--- src/rtl/ddr_bw_seq.sv ---
// DDR bandwidth sequencer: runs a small program of READ/WRITE burst commands against DDR engines.
// Latency: START to start pulse is 3 cycles (2-flop sync + IDLE); each instruction costs 3 cycles plus burst wait.
// Backpressure: each burst holds in its WAIT state until the engine reports idle; only one burst is in flight.
// Optional LOOP opcode is enabled by defining DDR_BW_SEQ_LOOP_EN; the default build treats opcode 0x03 as illegal.
module ddr_bw_seq #(
    parameter int PMEM_N   = 10,
    parameter int NBURST_W = 16
) (
    input  logic              clk,
    input  logic              rst,
    output logic [PMEM_N-1:0] pmem_addr,
    input  logic [63:0]       pmem_do,
    input  logic [31:0]       DDR_BASEADDR_REG,
    input  logic              START_REG,
    output logic              RSTART_REG,
    output logic [31:0]       RADDR_REG,
    output logic [31:0]       RNBURST_REG,
    input  logic              RIDLE_REG,
    output logic              WSTART_REG,
    output logic [31:0]       WADDR_REG,
    output logic [31:0]       WNBURST_REG,
    input  logic              WIDLE_REG,
    output logic              start,
    output logic              done,
    output logic              err,
    output logic [31:0]       cycles,
    output logic [31:0]       rd_bursts,
    output logic [31:0]       wr_bursts
);

    // pc indexes 64-bit instructions, so it is three bits narrower than the byte address
    localparam int PC_W = PMEM_N - 3;

    localparam logic [7:0] OP_READ  = 8'h01;
    localparam logic [7:0] OP_WRITE = 8'h02;
    localparam logic [7:0] OP_LOOP  = 8'h03;
    localparam logic [7:0] OP_END   = 8'h3F;

    typedef enum logic [3:0] {
        S_IDLE,
        S_PC_RST,
        S_FETCH_WAIT,
        S_FETCH,
        S_DECODE,
        S_RD_ISSUE,
        S_RD_WAIT,
        S_WR_ISSUE,
        S_WR_WAIT,
        S_ERR,
        S_END
    } state_t;

    state_t          state_q;
    logic [1:0]      start_sync_q;
    logic            start_seen;
    logic [PC_W-1:0] pc_q;
    logic [PC_W-1:0] pc_inc_d;
    logic            pc_wrap_q;
    logic [63:0]     instr_q;

    logic            start_q;
    logic            done_q;
    logic            err_q;
    logic            rstart_q;
    logic [31:0]     raddr_q;
    logic [31:0]     rnburst_q;
    logic            wstart_q;
    logic [31:0]     waddr_q;
    logic [31:0]     wnburst_q;
    logic [31:0]     rd_bursts_q;
    logic [31:0]     wr_bursts_q;
    logic [31:0]     cycles_q;
    logic [31:0]     cycles_d;

    // Decoded fields of the latched instruction
    logic [7:0]      op_w;
    logic [31:0]     addr_d;
    logic [31:0]     nburst_d;
    logic            nburst_zero;
    logic            unused_instr_bits;

    assign op_w        = instr_q[63:56];
    assign addr_d      = instr_q[55:24] + DDR_BASEADDR_REG;
    assign nburst_d    = {{(32 - NBURST_W){1'b0}}, instr_q[8 +: NBURST_W]};
    assign nburst_zero = (nburst_d == 32'd0);
    assign pc_inc_d    = pc_q + PC_W'(1);
    assign unused_instr_bits = ^{instr_q[7:0], instr_q[23:8]};

`ifdef DDR_BW_SEQ_LOOP_EN
    // Single loop level: counter holds the remaining extra passes once active
    logic            loop_act_q;
    logic [31:0]     loop_cnt_q;
    logic [31:0]     loop_count_w;
    logic [PC_W-1:0] loop_tgt_w;

    assign loop_count_w = instr_q[55:24];
    assign loop_tgt_w   = PC_W'(instr_q[23:8]);
`endif

    // Cycle counter stops at all-ones instead of wrapping
    assign cycles_d = (&cycles_q) ? cycles_q : (cycles_q + 32'd1);

    // Two-flop synchronizer for the asynchronous START request; flushed by reset
    always_ff @(posedge clk) begin
        if (rst) begin
            start_sync_q <= 2'b00;
        end else begin
            start_sync_q <= {start_sync_q[0], START_REG};
        end
    end

    assign start_seen = start_sync_q[1];

    // Run-cycle measurement: cleared when a run begins, counts while the program is active
    always_ff @(posedge clk) begin
        if (rst) begin
            cycles_q <= 32'd0;
        end else if (state_q == S_PC_RST) begin
            cycles_q <= 32'd0;
        end else if (state_q != S_IDLE && state_q != S_END) begin
            cycles_q <= cycles_d;
        end
    end

    // Sequencer FSM with registered strobes, burst descriptors and status
    always_ff @(posedge clk) begin
        if (rst) begin
            state_q     <= S_IDLE;
            pc_q        <= '0;
            pc_wrap_q   <= 1'b0;
            instr_q     <= 64'd0;
            start_q     <= 1'b0;
            done_q      <= 1'b0;
            err_q       <= 1'b0;
            rstart_q    <= 1'b0;
            raddr_q     <= 32'd0;
            rnburst_q   <= 32'd0;
            wstart_q    <= 1'b0;
            waddr_q     <= 32'd0;
            wnburst_q   <= 32'd0;
            rd_bursts_q <= 32'd0;
            wr_bursts_q <= 32'd0;
`ifdef DDR_BW_SEQ_LOOP_EN
            loop_act_q  <= 1'b0;
            loop_cnt_q  <= 32'd0;
`endif
        end else begin
            // Strobes are single-cycle unless re-armed below
            start_q  <= 1'b0;
            rstart_q <= 1'b0;
            wstart_q <= 1'b0;

            case (state_q)
                S_IDLE: begin
                    if (start_seen) begin
                        start_q <= 1'b1;
                        state_q <= S_PC_RST;
                    end
                end

                S_PC_RST: begin
                    pc_q        <= '0;
                    pc_wrap_q   <= 1'b0;
                    done_q      <= 1'b0;
                    err_q       <= 1'b0;
                    rd_bursts_q <= 32'd0;
                    wr_bursts_q <= 32'd0;
`ifdef DDR_BW_SEQ_LOOP_EN
                    loop_act_q  <= 1'b0;
                    loop_cnt_q  <= 32'd0;
`endif
                    state_q     <= S_FETCH_WAIT;
                end

                // pmem_addr is presented here; a wrapped pc means the program ran off the end
                S_FETCH_WAIT: begin
                    if (pc_wrap_q) begin
                        err_q   <= 1'b1;
                        state_q <= S_ERR;
                    end else begin
                        state_q <= S_FETCH;
                    end
                end

                S_FETCH: begin
                    instr_q <= pmem_do;
                    pc_q    <= pc_inc_d;
                    if (&pc_q) begin
                        pc_wrap_q <= 1'b1;
                    end
                    state_q <= S_DECODE;
                end

                S_DECODE: begin
                    case (op_w)
                        OP_READ: begin
                            if (nburst_zero) begin
                                state_q <= S_FETCH_WAIT;
                            end else begin
                                rstart_q  <= 1'b1;
                                raddr_q   <= addr_d;
                                rnburst_q <= nburst_d;
                                state_q   <= S_RD_ISSUE;
                            end
                        end
                        OP_WRITE: begin
                            if (nburst_zero) begin
                                state_q <= S_FETCH_WAIT;
                            end else begin
                                wstart_q  <= 1'b1;
                                waddr_q   <= addr_d;
                                wnburst_q <= nburst_d;
                                state_q   <= S_WR_ISSUE;
                            end
                        end
`ifdef DDR_BW_SEQ_LOOP_EN
                        OP_LOOP: begin
                            state_q <= S_FETCH_WAIT;
                            if (!loop_act_q) begin
                                if (loop_count_w != 32'd0) begin
                                    loop_cnt_q <= loop_count_w - 32'd1;
                                    loop_act_q <= 1'b1;
                                    pc_q       <= loop_tgt_w;
                                    pc_wrap_q  <= 1'b0;
                                end
                            end else if (loop_cnt_q != 32'd0) begin
                                loop_cnt_q <= loop_cnt_q - 32'd1;
                                pc_q       <= loop_tgt_w;
                                pc_wrap_q  <= 1'b0;
                            end else begin
                                loop_act_q <= 1'b0;
                            end
                        end
`endif
                        OP_END: begin
                            done_q  <= 1'b1;
                            state_q <= S_END;
                        end
                        default: begin
                            err_q   <= 1'b1;
                            state_q <= S_ERR;
                        end
                    endcase
                end

                S_RD_ISSUE: begin
                    rd_bursts_q <= rd_bursts_q + rnburst_q;
                    state_q     <= S_RD_WAIT;
                end

                S_RD_WAIT: begin
                    if (RIDLE_REG) begin
                        state_q <= S_FETCH_WAIT;
                    end
                end

                S_WR_ISSUE: begin
                    wr_bursts_q <= wr_bursts_q + wnburst_q;
                    state_q     <= S_WR_WAIT;
                end

                S_WR_WAIT: begin
                    if (WIDLE_REG) begin
                        state_q <= S_FETCH_WAIT;
                    end
                end

                S_ERR: begin
                    err_q   <= 1'b1;
                    done_q  <= 1'b1;
                    state_q <= S_END;
                end

                S_END: begin
                    done_q <= 1'b1;
                    if (!start_seen) begin
                        state_q <= S_IDLE;
                    end
                end

                default: begin
                    state_q <= S_IDLE;
                end
            endcase
        end
    end

    assign pmem_addr   = {pc_q, 3'b000};
    assign start       = start_q;
    assign done        = done_q;
    assign err         = err_q;
    assign RSTART_REG  = rstart_q;
    assign RADDR_REG   = raddr_q;
    assign RNBURST_REG = rnburst_q;
    assign WSTART_REG  = wstart_q;
    assign WADDR_REG   = waddr_q;
    assign WNBURST_REG = wnburst_q;
    assign cycles      = cycles_q;
    assign rd_bursts   = rd_bursts_q;
    assign wr_bursts   = wr_bursts_q;

endmodule

--- config.mk ---
export PLATFORM = asap7
export DESIGN_NAME = ddr_bw_seq
export DESIGN_NICKNAME = d
export VERILOG_FILES = /design/src/rtl/ddr_bw_seq.sv
export SDC_FILE = /design/constraint.sdc
export NUM_CORES = 1
export LEC_CHECK = 0
export BUFFER_PORTS_ARGS = -buffer_cell BUFx2_ASAP7_75t_R
export CAP_MARGIN = 15
export CELL_PAD_IN_SITES_DETAIL_PLACEMENT = 0
export CELL_PAD_IN_SITES_GLOBAL_PLACEMENT = 1
export CORE_MARGIN = 0.5
export CORE_UTILIZATION = 40
export CORNER = BC
export DETAILED_ROUTE_END_ITERATION = 7
export MAX_ROUTING_LAYER = M5
export PLACE_DENSITY_LB_ADDON = 0.1
export SYNTH_ARGS = -nofsm -noshare
export SYNTH_HDL_FRONTEND = slang
export SYNTH_SLANG_ARGS = --single-unit
--- constraint.sdc ---
# times in ps, capacitances in fF
create_clock -name clk -period 275 [get_ports clk]
set_input_delay 13.75 -clock clk [delete_from_list [all_inputs] [get_ports clk]]
set_output_delay 13.75 -clock clk [all_outputs]
set_load 1 [all_outputs]
==> results of run 1 <==
## layer usage
layer,part of all wire (%),routed length [um]
M7,0,0
M6,0,0
M5,2.7,169
M4,6.3,399
M3,51,3242
M2,40,2554
## what timing repair did
action / CTS / global route
setup endpoints to repair: 22 / 51
setup buffers: 11 / 6
hold buffers: 230 / 1
cloned: 0 / 1
hold endpoints to repair: 90 / 1
pin swaps: 28 / 30
resized for setup: 5 / 7
## per-stage QoR
stage | worst slack [ps] | cells | total power, mW
2_1_floorplan | -28.54 | 2037 | 2.752
3_3_place_gp | -23.23 | 2511 | 2.997
3_5_place_dp | -26.82 | 2511 | 2.999
4_1_cts | -21.31 | 2782 | 4.399
5_1_grt | -28.89 | 2790 | 4.509
6_report | -23.06 | 2790 | 4.386
## cell usage in the layout, fill, tap and decap left out, types with 18 or more instances in the layout
master and n:
NAND2x1 103, TIELOx1 35, BUFx3 149, DFFHQNx1 264, OA211x2 153, MAJx2 49, AND3x1 77, AOI21x1 26
OA21x2 74, OR3x1 108, NOR2x1 61, AND2x2 101, OR4x1 41, BUFx2 527, INVx1 288, OR2x2 62
AND4x1 18, AO21x1 136, XNOR2x2 108, XOR2x2 21
## registers in the layout (all words and copies together) (netlist names), 2 cells and up
signal and flops:
RADDR_REG 32, RNBURST_REG 16, WADDR_REG 32, WNBURST_REG 16
cycles 32, instr_q 56, pc_q 7, rd_bursts 32
start_sync_q 2, state_q 4, wr_bursts 32
## tightest hold or removal path, stage by stage
cell,delay (ps)
BUFx2,11
BUFx2,12
BUFx2,12
OA211x2,21
BUFx2,13
## report_power, final
group	switching, mW	leakage [nW]	internal [mW]
registers	0.0527	44.1	1.58
logic	0.744	174	0.670
clock network	0.586	7.50	0.748
total	1.38	226	3.00
## area by class of cell
class | count | share of cell area (%)
clock buffer | 25 | 2.383
clock inverter | 5 | 0.1654
inverter | 292 | 4.285
multi-input combinational | 1293 | 47.00
sequential | 267 | 25.99
tap | 182 | 1.771
tie | 35 | 0.5107
timing repair buffer | 691 | 17.90
## final timing paths
kind	end	slack, ps
worst max-delay path	rd_bursts[24]	-23
worst min-delay path	instr_q[20]	4
worst max register to register	rd_bursts[24]	-23
worst min register to register	start_sync_q[1]	35
## cells by family (layout without fill, tap and decap cells)
| logic type | after synthesis | after routing | synth area share, % |
|---|---|---|---|
| AND/OR/NAND/NOR | 621 | 621 | 23.54 |
| AO/OA/AOI/OAI | 489 | 489 | 22.90 |
| buffers and inverters | 443 | 1013 | 9.917 |
| adder cells (fa/ha/maj) | 52 | 53 | 2.905 |
| other | 1 | 35 | 0.01804 |
| XOR/XNOR | 130 | 130 | 8.606 |
| flip-flops | 267 | 267 | 32.11 |
==> results.md, run 1 <==
- Yosys reg bits: 267
- I/O pin cnt: 340
- Outcome: finished with violations
- First-pass GRT wire length: approximately 9600 um
- Drt wl/cell: ~2.3 um
- Yosys warns: 1
- Hpwl dp: a little under 5000 um
- Main flop type after synthesis: DFFHQNx1
- Die Wd: roughly 26 um
- CP max stage delay: ~40 ps
- Layout Utilization: between 40% and 50%
- RePlAce Congestion: a little over 0.6
- Worst hold path startpoint: pmem_do[20]
- R2R depth: 12
- GRT busiest layer: M2
- Grt M2 use: approximately a quarter
- Min Tclk post-route: roughly 300 ps
- Hold_ws: about 3.8 ps
- Hold path depth: 5
- Reg-to-Reg Start: RNBURST_REG[0]
- Htree depth: 1
- Die area: ~660 um^2
- GRT M3 Usage: about 25%
- Grt ovf: 0
- Type of origin of the critical path: flop
- Count leader, synth: INVx1
- GRT Total Usage: 14.78%
- Max Cap Violations: 0
- Crit. Startpoint: RNBURST_REG[0]
- Mean Syn Cell Area: ~0.12 um^2
- Pwr per Cell Area: between 10,000 and 15,000 nW/um^2
- TritonRoute pass-1 iters: 4
- Crit-path max FO: 6
- CTS root buf: BUFx8
- Ant diodes: 0
- RSZ-0062 raised after global routing: true
- Antenna viol nets, final: 0
- Initial Util: 40.16%
- DIE HEIGHT: between 20 and 30 um
- Post-Synthesis Cells: ~2,000
- Crit Path Category: flop to flop
- Bufs and invs on worst path: 1
- Number of global-route vias before repair: ~18,000
- Slew @ Worst Pin: ~140 ps
- Footprint of the multi-input gates: 140.9 um^2
- Required @ worst endpoint: between 300 and 400 ps
- Core Area: ~600 um^2
- Inserted Clock Buffers: 17
- Yosys cell types: 51
- Maximum VDD drop: between 6000 and 7000 uV
- Final setup TNS: -227.9 ps
- Crit path cell chain: NOR2x1 > FAx1 > MAJx2 > MAJx2 > OA21x2 > OA221x2 > OA31x2 > OA21x2 > BUFx6f > OR3x1 > XNOR2x2 > AND2x2
- Rows: 91
- Synth area leaders: DFFHQNx1, OA211x2, XNOR2x2
- CTS Buffer Depth: 3
- P_leak: 225.8 nW
- Final Cycle Share: 108.4%
- CTS tree: built
- Initial DRC Count: between 300 and 400
- Critical Path Stages: 12
- Hold Path Class: input pin to flop
- Critical path's slowest cell: DFFHQNx1
- Crit path max-delay family: compound AO/OA/AOI/OAI gates
- Fillers: ~3,400
- Cell taking the most area after synthesis: DFFHQNx1
- Residual DRC count: 0
- DP Area: 273.3 um^2
- Vias: 19,780
- Post-synth top area share: 32.11%
- Async SR Flop Fraction: 0%
- M4 Resource Use GR: 1.908%
- Share of the yosys chip area belonging to registers: 32.11%
- Register area: around 78 um^2
- Final hold violations: 0
- Max Fclk: 3355 MHz
- Layout overhead on the synthesized area: 23.64%
- Post-synthesis cell area: between 200 and 250 um^2
- Largest net degree at the start of global routing: between 50 and 60
- Max_slew headroom: 57.07%
- IO buf count: ~300
- Worst-Skew Late Latency: just under 70 ps
- Crit path arrival time: between 300 and 400 ps
- Slew Viols, Final: 0
- Violations in the final reports: setup timing
- Most instantiated cells after synthesis: INVx1, DFFHQNx1, OA211x2
- Nets: 2,701
- Sink Count: around 270
- Avg Vias per Cell: 7.089
- Post-route setup slack: -23.06 ps
- Final setup vio count: 18
- Clock transition at path regs: around 14 ps
- Finished Cell Area: between 200 and 300 um^2
- Share of cells above drive strength 1: 51.50%
- WL final: 6365 um
- Worst Setup End Kind: flop
- Final Skew: 7.401 ps
No activity file was read; power rests on OpenSTA's default activity.
==> inputs of run 2 (changes only) <==
--- a/config.mk
+++ b/config.mk
@@ -10,8 +10,9 @@
 export CELL_PAD_IN_SITES_DETAIL_PLACEMENT = 0
 export CELL_PAD_IN_SITES_GLOBAL_PLACEMENT = 1
 export CORE_MARGIN = 0.5
-export CORE_UTILIZATION = 40
+export CORE_UTILIZATION = 41
 export CORNER = BC
+export CTS_BUF_LIST = BUFx8_ASAP7_75t_R
 export DETAILED_ROUTE_END_ITERATION = 7
 export MAX_ROUTING_LAYER = M5
 export PLACE_DENSITY_LB_ADDON = 0.1
==> run 2 against run 1 <==
  * The flow still finishes with violations (setup timing)
  * Worst hold slack improved by 1.6 ps
  * Sequential share of layout area is 0.20 points higher
  * Highest routed layer unchanged
  * Die area shrank 2.3%
  * Sequential cell count is the same
  * Cell area down 0.77%
  * Clock skew fell by 3.4 ps
  * Critical path depth unchanged
  * Critical path type unchanged
==> results.md, run 2 (synthesis gave the netlist of run 1 again) <==
- Clock transition at path regs: 11 ps (was 14 ps)
- WL final: 6340 um (was 6365 um)
- RePlAce Congestion: 0.6430 (was 0.6189)
- Register with the most flip-flops: instr_q (unchanged)
- Max_slew headroom: 56.42% (was 57.07%)
- Crit-path max FO: 7 (was 6)
- Finished Cell Area: 297.4 um^2 (was 299.7 um^2)
- Die Wd: 25.32 um (was 25.62 um)
- Slew Viols, Final: 0 (unchanged)
- Final setup TNS: -209.0 ps (was -227.9 ps)
- TritonRoute pass-1 iters: 6 (was 4)
- WL M4: 426 um (was 399 um)
- Violations in the final reports: setup timing (unchanged)
- Commonest non-fill, non-tap cells in the layout: BUFx2, INVx1, DFFHQNx1 (unchanged)
- Core Area: 582.6 um^2 (was 603.7 um^2)
- Fillers: 3,263 (was 3,382)
- P_leak: 223.8 nW (was 225.8 nW)
- Die area: 640.9 um^2 (was 656.3 um^2)
- Nets: 2,675 (was 2,701)
- Htree depth: 2 (was 1)
- Final Skew: 4.039 ps (was 7.401 ps)
- Hpwl dp: 4808 um (was 4844 um)
- M3 WL: 3229 um (was 3242 um)
- Crit path arrival time: 350 ps (was 359 ps)
- Layout overhead on the synthesized area: 22.68% (was 23.64%)
- Commonest non-fill, non-tap cell in the layout: BUFx2 (unchanged)
- RSZ-0062 raised after global routing: true (unchanged)
- GRT Total Usage: 15.14% (was 14.78%)
- Tot Pwr: 4.350 mW (was 4.386 mW)
- DP Area: 273.3 um^2 (about the same)
- Final Cycle Share: 107.2% (was 108.4%)
- Slew @ Worst Pin: 139.5 ps (was 137.4 ps)
- Critical path's slowest cell: DFFHQNx1 (unchanged)
- Worst Setup End Kind: flop (unchanged)
- Post-route setup slack: -19.77 ps (was -23.06 ps)
- Crit Path Category: flop to flop (unchanged)
- Min Tclk post-route: 294.8 ps (was 298.1 ps)
- Drt wl/cell: 2.286 um (was 2.281 um)
- Largest net degree at the start of global routing: 58 (unchanged)
- Max Fclk: 3392 MHz (was 3355 MHz)
- Worst-Skew Late Latency: 63 ps (was 69 ps)
- First-pass GRT wire length: 9637 um (was 9568 um)
- Initial Util: 41.61% (was 40.16%)
- Type of origin of the critical path: flop (unchanged)
- Inserted Clock Buffers: 36 (was 17)
- Antenna viol nets, final: 0 (unchanged)
- Max Cap Violations: 0 (unchanged)
- Pwr per Cell Area: 14,630 nW/um^2 (about the same)
- CTS Buffer Depth: 3 (unchanged)
- Residual DRC count: 0 (unchanged)
- I/O pin cnt: 340 (unchanged)
- Grt ovf: 0 (unchanged)
- IO buf count: 296 (unchanged)
- Number of global-route vias before repair: 18,580 (was 18,450)
- Maximum VDD drop: 6918 uV (was 6333 uV)
- Hold Path Class: input pin to flop (unchanged)
- CP max stage delay: 41 ps (was 40 ps)
- Wl on M2: 2487 um (was 2554 um)
- Final setup vio count: 17 (was 18)
- Sink Count: 267 (unchanged)
- Avg Vias per Cell: 7.175 (was 7.089)
- DIE HEIGHT: 25.32 um (was 25.62 um)
- Required @ worst endpoint: 331 ps (was 336 ps)
- Ant diodes: 0 (unchanged)
- Rows: 89 (was 91)
- Final hold violations: 0 (unchanged)
- Share of cells above drive strength 1: 50.94% (was 51.50%)
- Outcome: finished with violations (unchanged)
- Crit path cell chain: NOR2x1 > FAx1 > MAJx2 > MAJx2 > OA21x2 > OA221x2 > OA31x2 > OA21x2 > BUFx6f > OR3x1 > NAND2x1 > AND3x1 (was NOR2x1 > FAx1 > MAJx2 > MAJx2 > OA21x2 > OA221x2 > OA31x2 > OA21x2 > BUFx6f > OR3x1 > XNOR2x2 > AND2x2)
- Setup WS pre-CTS: -26.32 ps (was -26.82 ps)
- Max reg flops: 56 (unchanged)
- CTS root buf: BUFx8 (unchanged)
- Initial DRC Count: 334 (was 349)
- CTS tree: built (unchanged)
- Vias: 19,900 (was 19,780)
- Hold_ws: 5.426 ps (was 3.837 ps)
run 2: changes by cell type in the layout (fill, tap and decap cells not counted), moves of 3 or more:
cell and change:
BUFx8 +42, INVx2 +8, BUFx2 -50, BUFx24 -3, BUFx16f -14, BUFx3 +8
INVx1 +8, BUFx4f -3
run 2: critical path: cells and delay by family (launching register included):
family                     cells  cell delay [ps]
DFF                            1               41
AOI/OAI and AO/OA              4               92
and+or+nand+nor                4               67
buffers and inverters          1               17
adders and majority gates      3               68
run 2: worst paths after layout:
path	start	end	slack, ps	depth (start not counted)
worst max-delay path	rd_bursts[0]	rd_bursts[17]	-20	12
worst min-delay path	DDR_BASEADDR_REG[23]	WADDR_REG[23]	5	5
worst max register to register	rd_bursts[0]	rd_bursts[17]	-20	12
worst min register to register	start_sync_q[0]	start_sync_q[1]	35	1
run 2: what timing repair did:
item	4_1_cts	5_1_grt
setup endpoints to repair	19	49
pin swaps	29	40
resized for setup	3	8
hold buffers	181	0
endpoints found under the hold margin	84	0
setup buffers	14	7
run 2: routing by layer:
layer | vias up | track usage, % | part of all wire [%]
M7 | - | - | 0
M4 | 244 | 2.077 | 6.7
M1 | 7880 | - | -
M3 | 989 | 25.33 | 51
M2 | 10780 | 26.23 | 39
M5 | 0 | 2.599 | 3.1
M6 | 0 | - | 0
run 2: metrics by stage:
stage                     instances  util, %
after floorplan                2037        -
after global placement         2510    46.91
after detailed placement       2510    46.91
after CTS                      2767    50.92
after global routing           2773    51.05
final                          2773    51.05
run 2: cell type report:
class                      count  area, um^2  share of cell area [%]
inverter                     292       12.85                   4.319
sequential                   267       77.89                   26.19
timing repair buffer         647       50.40                   16.95
clock inverter                17      0.8894                  0.2990
clock buffer                  45       7.873                   2.647
multi-input combinational   1292       140.8                   47.34
tap                          178       5.190                   1.745
tie                           35       1.531                  0.5147
run 2: power by group:
group / leakage [nW] / switching [mW] / internal [mW]
Combinational: 172 / 0.733 / 0.645
Clock: 7.29 / 0.579 / 0.752
Sequential: 44.1 / 0.0521 / 1.59
==> inputs of run 3 (changes only) <==
--- a/config.mk
+++ b/config.mk
@@ -10,7 +10,7 @@
 export CELL_PAD_IN_SITES_DETAIL_PLACEMENT = 0
 export CELL_PAD_IN_SITES_GLOBAL_PLACEMENT = 1
 export CORE_MARGIN = 0.5
-export CORE_UTILIZATION = 41
+export CORE_UTILIZATION = 45
 export CORNER = BC
 export CTS_BUF_LIST = BUFx8_ASAP7_75t_R
 export DETAILED_ROUTE_END_ITERATION = 7
==> constraint.sdc (replaced) <==
# times in ps, capacitances in fF
create_clock -name clk -period 330 [get_ports clk]
set_input_delay 16.5 -clock clk [delete_from_list [all_inputs] [get_ports clk]]
set_output_delay 16.5 -clock clk [all_outputs]
set_load 1 [all_outputs]
==> run 3 against run 2 <==
  * The flow now finishes without violations
  * Highest routed layer unchanged
  * Total power decreased by 18%
  * Clock skew decreased by 0.086 ps
  * Clock power decreased by 20%
  * Sequential power decreased by 16%
==> results.md, run 3 (synthesis gave the netlist of run 1 again) <==
- Outcome: completed (was finished with violations)
- RePlAce Congestion: 0.6249 (was 0.6430)
- Crit Path Category: flop to flop (unchanged)
- Core Area: 531.7 um^2 (was 582.6 um^2)
- Maximum VDD drop: 4369 uV (was 6918 uV)
- Finished Cell Area: 284.6 um^2 (was 297.4 um^2)
- Slew @ Worst Pin: 165.6 ps (was 139.5 ps)
- R2R Setup Slk: 15 ps (was -20 ps)
- Layout overhead on the synthesized area: 17.38% (was 22.68%)
- Type of origin of the critical path: flop (unchanged)
- Hold_buf cts: 179 (was 181)
- CTS Buffer Depth: 3 (unchanged)
- Reg-to-Reg Start: wr_bursts[0] (was rd_bursts[0])
- Max Cap Violations: 0 (unchanged)
- Nets: 2,542 (was 2,675)
- Residual DRC count: 0 (unchanged)
- Wl on M2: 2352 um (was 2487 um)
- Number of global-route vias before repair: 17,940 (was 18,580)
- WL M4: 428 um (was 426 um)
- Max Fclk: 3179 MHz (was 3392 MHz)
- GRT Total Usage: 15.83% (was 15.14%)
- DP Area: 263.1 um^2 (was 273.3 um^2)
- Fillers: 2,965 (was 3,263)
- Commonest non-fill, non-tap cell in the layout: BUFx2 (unchanged)
- Largest net degree at the start of global routing: 69 (was 58)
- Avg Vias per Cell: 7.267 (was 7.175)
- Register with the most flip-flops: instr_q (unchanged)
- Final hold violations: 0 (unchanged)
- Worst hold path startpoint: DDR_BASEADDR_REG[1] (was DDR_BASEADDR_REG[23])
- TritonRoute pass-1 iters: 4 (was 6)
- Final setup vio count: 0 (was 17)
- WHS Endpoint: WADDR_REG[1] (was WADDR_REG[23])
- Rows: 85 (was 89)
- CTS tree: built (unchanged)
- Initial DRC Count: 352 (was 334)
- I/O pin cnt: 340 (unchanged)
- Required @ worst endpoint: 381 ps (was 331 ps)
- Drt wl/cell: 2.290 um (was 2.286 um)
- Crit path arrival time: 365 ps (was 350 ps)
- Slew Viols, Final: 0 (unchanged)
- Die area: 586.1 um^2 (was 640.9 um^2)
- CTS root buf: BUFx8 (unchanged)
- Clock transition at path regs: 11 ps (about the same)
- Post-CTS resize count: 0 (was 3)
- First-pass GRT wire length: 9191 um (was 9637 um)
- Die Wd: 24.21 um (was 25.32 um)
- Final Skew: 3.953 ps (was 4.039 ps)
- WL final: 6022 um (was 6340 um)
- Hold Path Class: input pin to flop (unchanged)
- Final Cycle Share: 95.32% (was 107.2%)
- Tot Pwr: 3.546 mW (was 4.350 mW)
- Inst Count DP: 2,391 (was 2,510)
- Ant diodes: 0 (unchanged)
- P_leak: 204.1 nW (was 223.8 nW)
- Hpwl dp: 4511 um (was 4808 um)
- IO buf count: 296 (unchanged)
- M3 WL: 3048 um (was 3229 um)
- Non-Filler Instances: 2,630 (was 2,773)
- Share of cells above drive strength 1: 47.60% (was 50.94%)
- Worst Setup End Kind: flop (unchanged)
- RR Endpoint: wr_bursts[28] (was rd_bursts[17])
- RSZ-0062 raised after global routing: false (was true)
- Grt ovf: 0 (unchanged)
- R2R depth: 12 (unchanged)
- Commonest non-fill, non-tap cells in the layout: BUFx2, INVx1, DFFHQNx1 (unchanged)
- Min Tclk post-route: 314.6 ps (was 294.8 ps)
- Vias: 19,110 (was 19,900)
- Antenna viol nets, final: 0 (unchanged)
- Pwr per Cell Area: 12,460 nW/um^2 (was 14,630 nW/um^2)
- Inserted Clock Buffers: 36 (unchanged)
- Register area: 77.86 um^2 (was 77.89 um^2)
- Hold path depth: 4 (was 5)
- Post-CTS setup buffer count: 0 (was 14)
- Htree depth: 2 (unchanged)
- DIE HEIGHT: 24.21 um (was 25.32 um)
- Crit-path max FO: 5 (was 7)
- Final setup TNS: 0 ps (was -209.0 ps)
- Worst-Skew Late Latency: 63 ps (about the same)
- Footprint of the multi-input gates: 140.6 um^2 (was 140.8 um^2)
- Initial Util: 45.60% (was 41.61%)
- Max reg flops: 56 (unchanged)
- Max_slew headroom: 48.26% (was 56.42%)
- Crit. Startpoint: wr_bursts[0] (was rd_bursts[0])
- Sink Count: 267 (unchanged)
-- run 3: cell count changes in the layout (fill, tap and decap cells not counted), moves of 2 or more --
cell and delta:
AO21x1 +4, AO21x2 -4, BUFx2 -2, BUFx3 -125
BUFx6f -6, BUFx8 -2, DFFHQNx1 +2, DFFHQNx2 -2
INVx1 +5, INVx2 -5, NOR2x1 +2, NOR2x2 -2
-- run 3: area by class of cell --
cell class	instances	share of cell area (%)
timing repair buffer	514	13.51
tie	35	0.5380
sequential	267	27.36
tap	170	1.742
clock inverter	17	0.3074
multi-input combinational	1292	49.40
clock buffer	43	2.644
inverter	292	4.504
-- run 3: critical path: stages, from the launching register on --
cell	delay [ps]
DFFHQNx1	40
OR2x2	22
INVx1	10
FAx1	20
MAJx2	27
OA221x2	26
AO211x2	18
AO21x1	17
OA211x2	26
OA21x2	24
OR4x1	38
OR3x1	25
AOI21x1	9
-- run 3: worst max path at each step --
stage                     to  slack [ps]  cells past startpoint
3_3_place_gp   rd_bursts[26]          17                     11
4_1_cts        wr_bursts[28]          15                     12
3_5_place_dp   rd_bursts[26]          13                     11
6_report       wr_bursts[28]          15                     12
2_1_floorplan  rd_bursts[26]          21                     12
5_1_grt        wr_bursts[28]           6                     12
-- run 3: through the flow --
step           util (%)  setup slack, ps  hold slack [ps]
2_1_floorplan         -            20.77            18.65
3_3_place_gp      49.49            17.02            30.69
3_5_place_dp      49.49            13.15            30.54
4_1_cts           53.53            14.99           0.2052
5_1_grt           53.53            6.202            2.283
6_report          53.53            15.44            4.604
-- run 3: metal layers --
layer  part of all wire [%]  vias up  global-route usage (%)
M7                        0        -                       -
M6                        0        0                       -
M4                      7.1      239                   2.846
M2                       39    10340                   27.06
M1                        -     7612                       -
M5                      3.2        0                   2.748
M3                       51      916                   26.17
-- run 3: where the power goes --
| part | switching, mW | internal, mW | total [mW] |
|---|---|---|---|
| sequential | 0.0490 | 1.32 | 1.37 |
| clock | 0.474 | 0.600 | 1.07 |
| combinational | 0.598 | 0.502 | 1.10 |
| total | 1.12 | 2.43 | 3.55 |
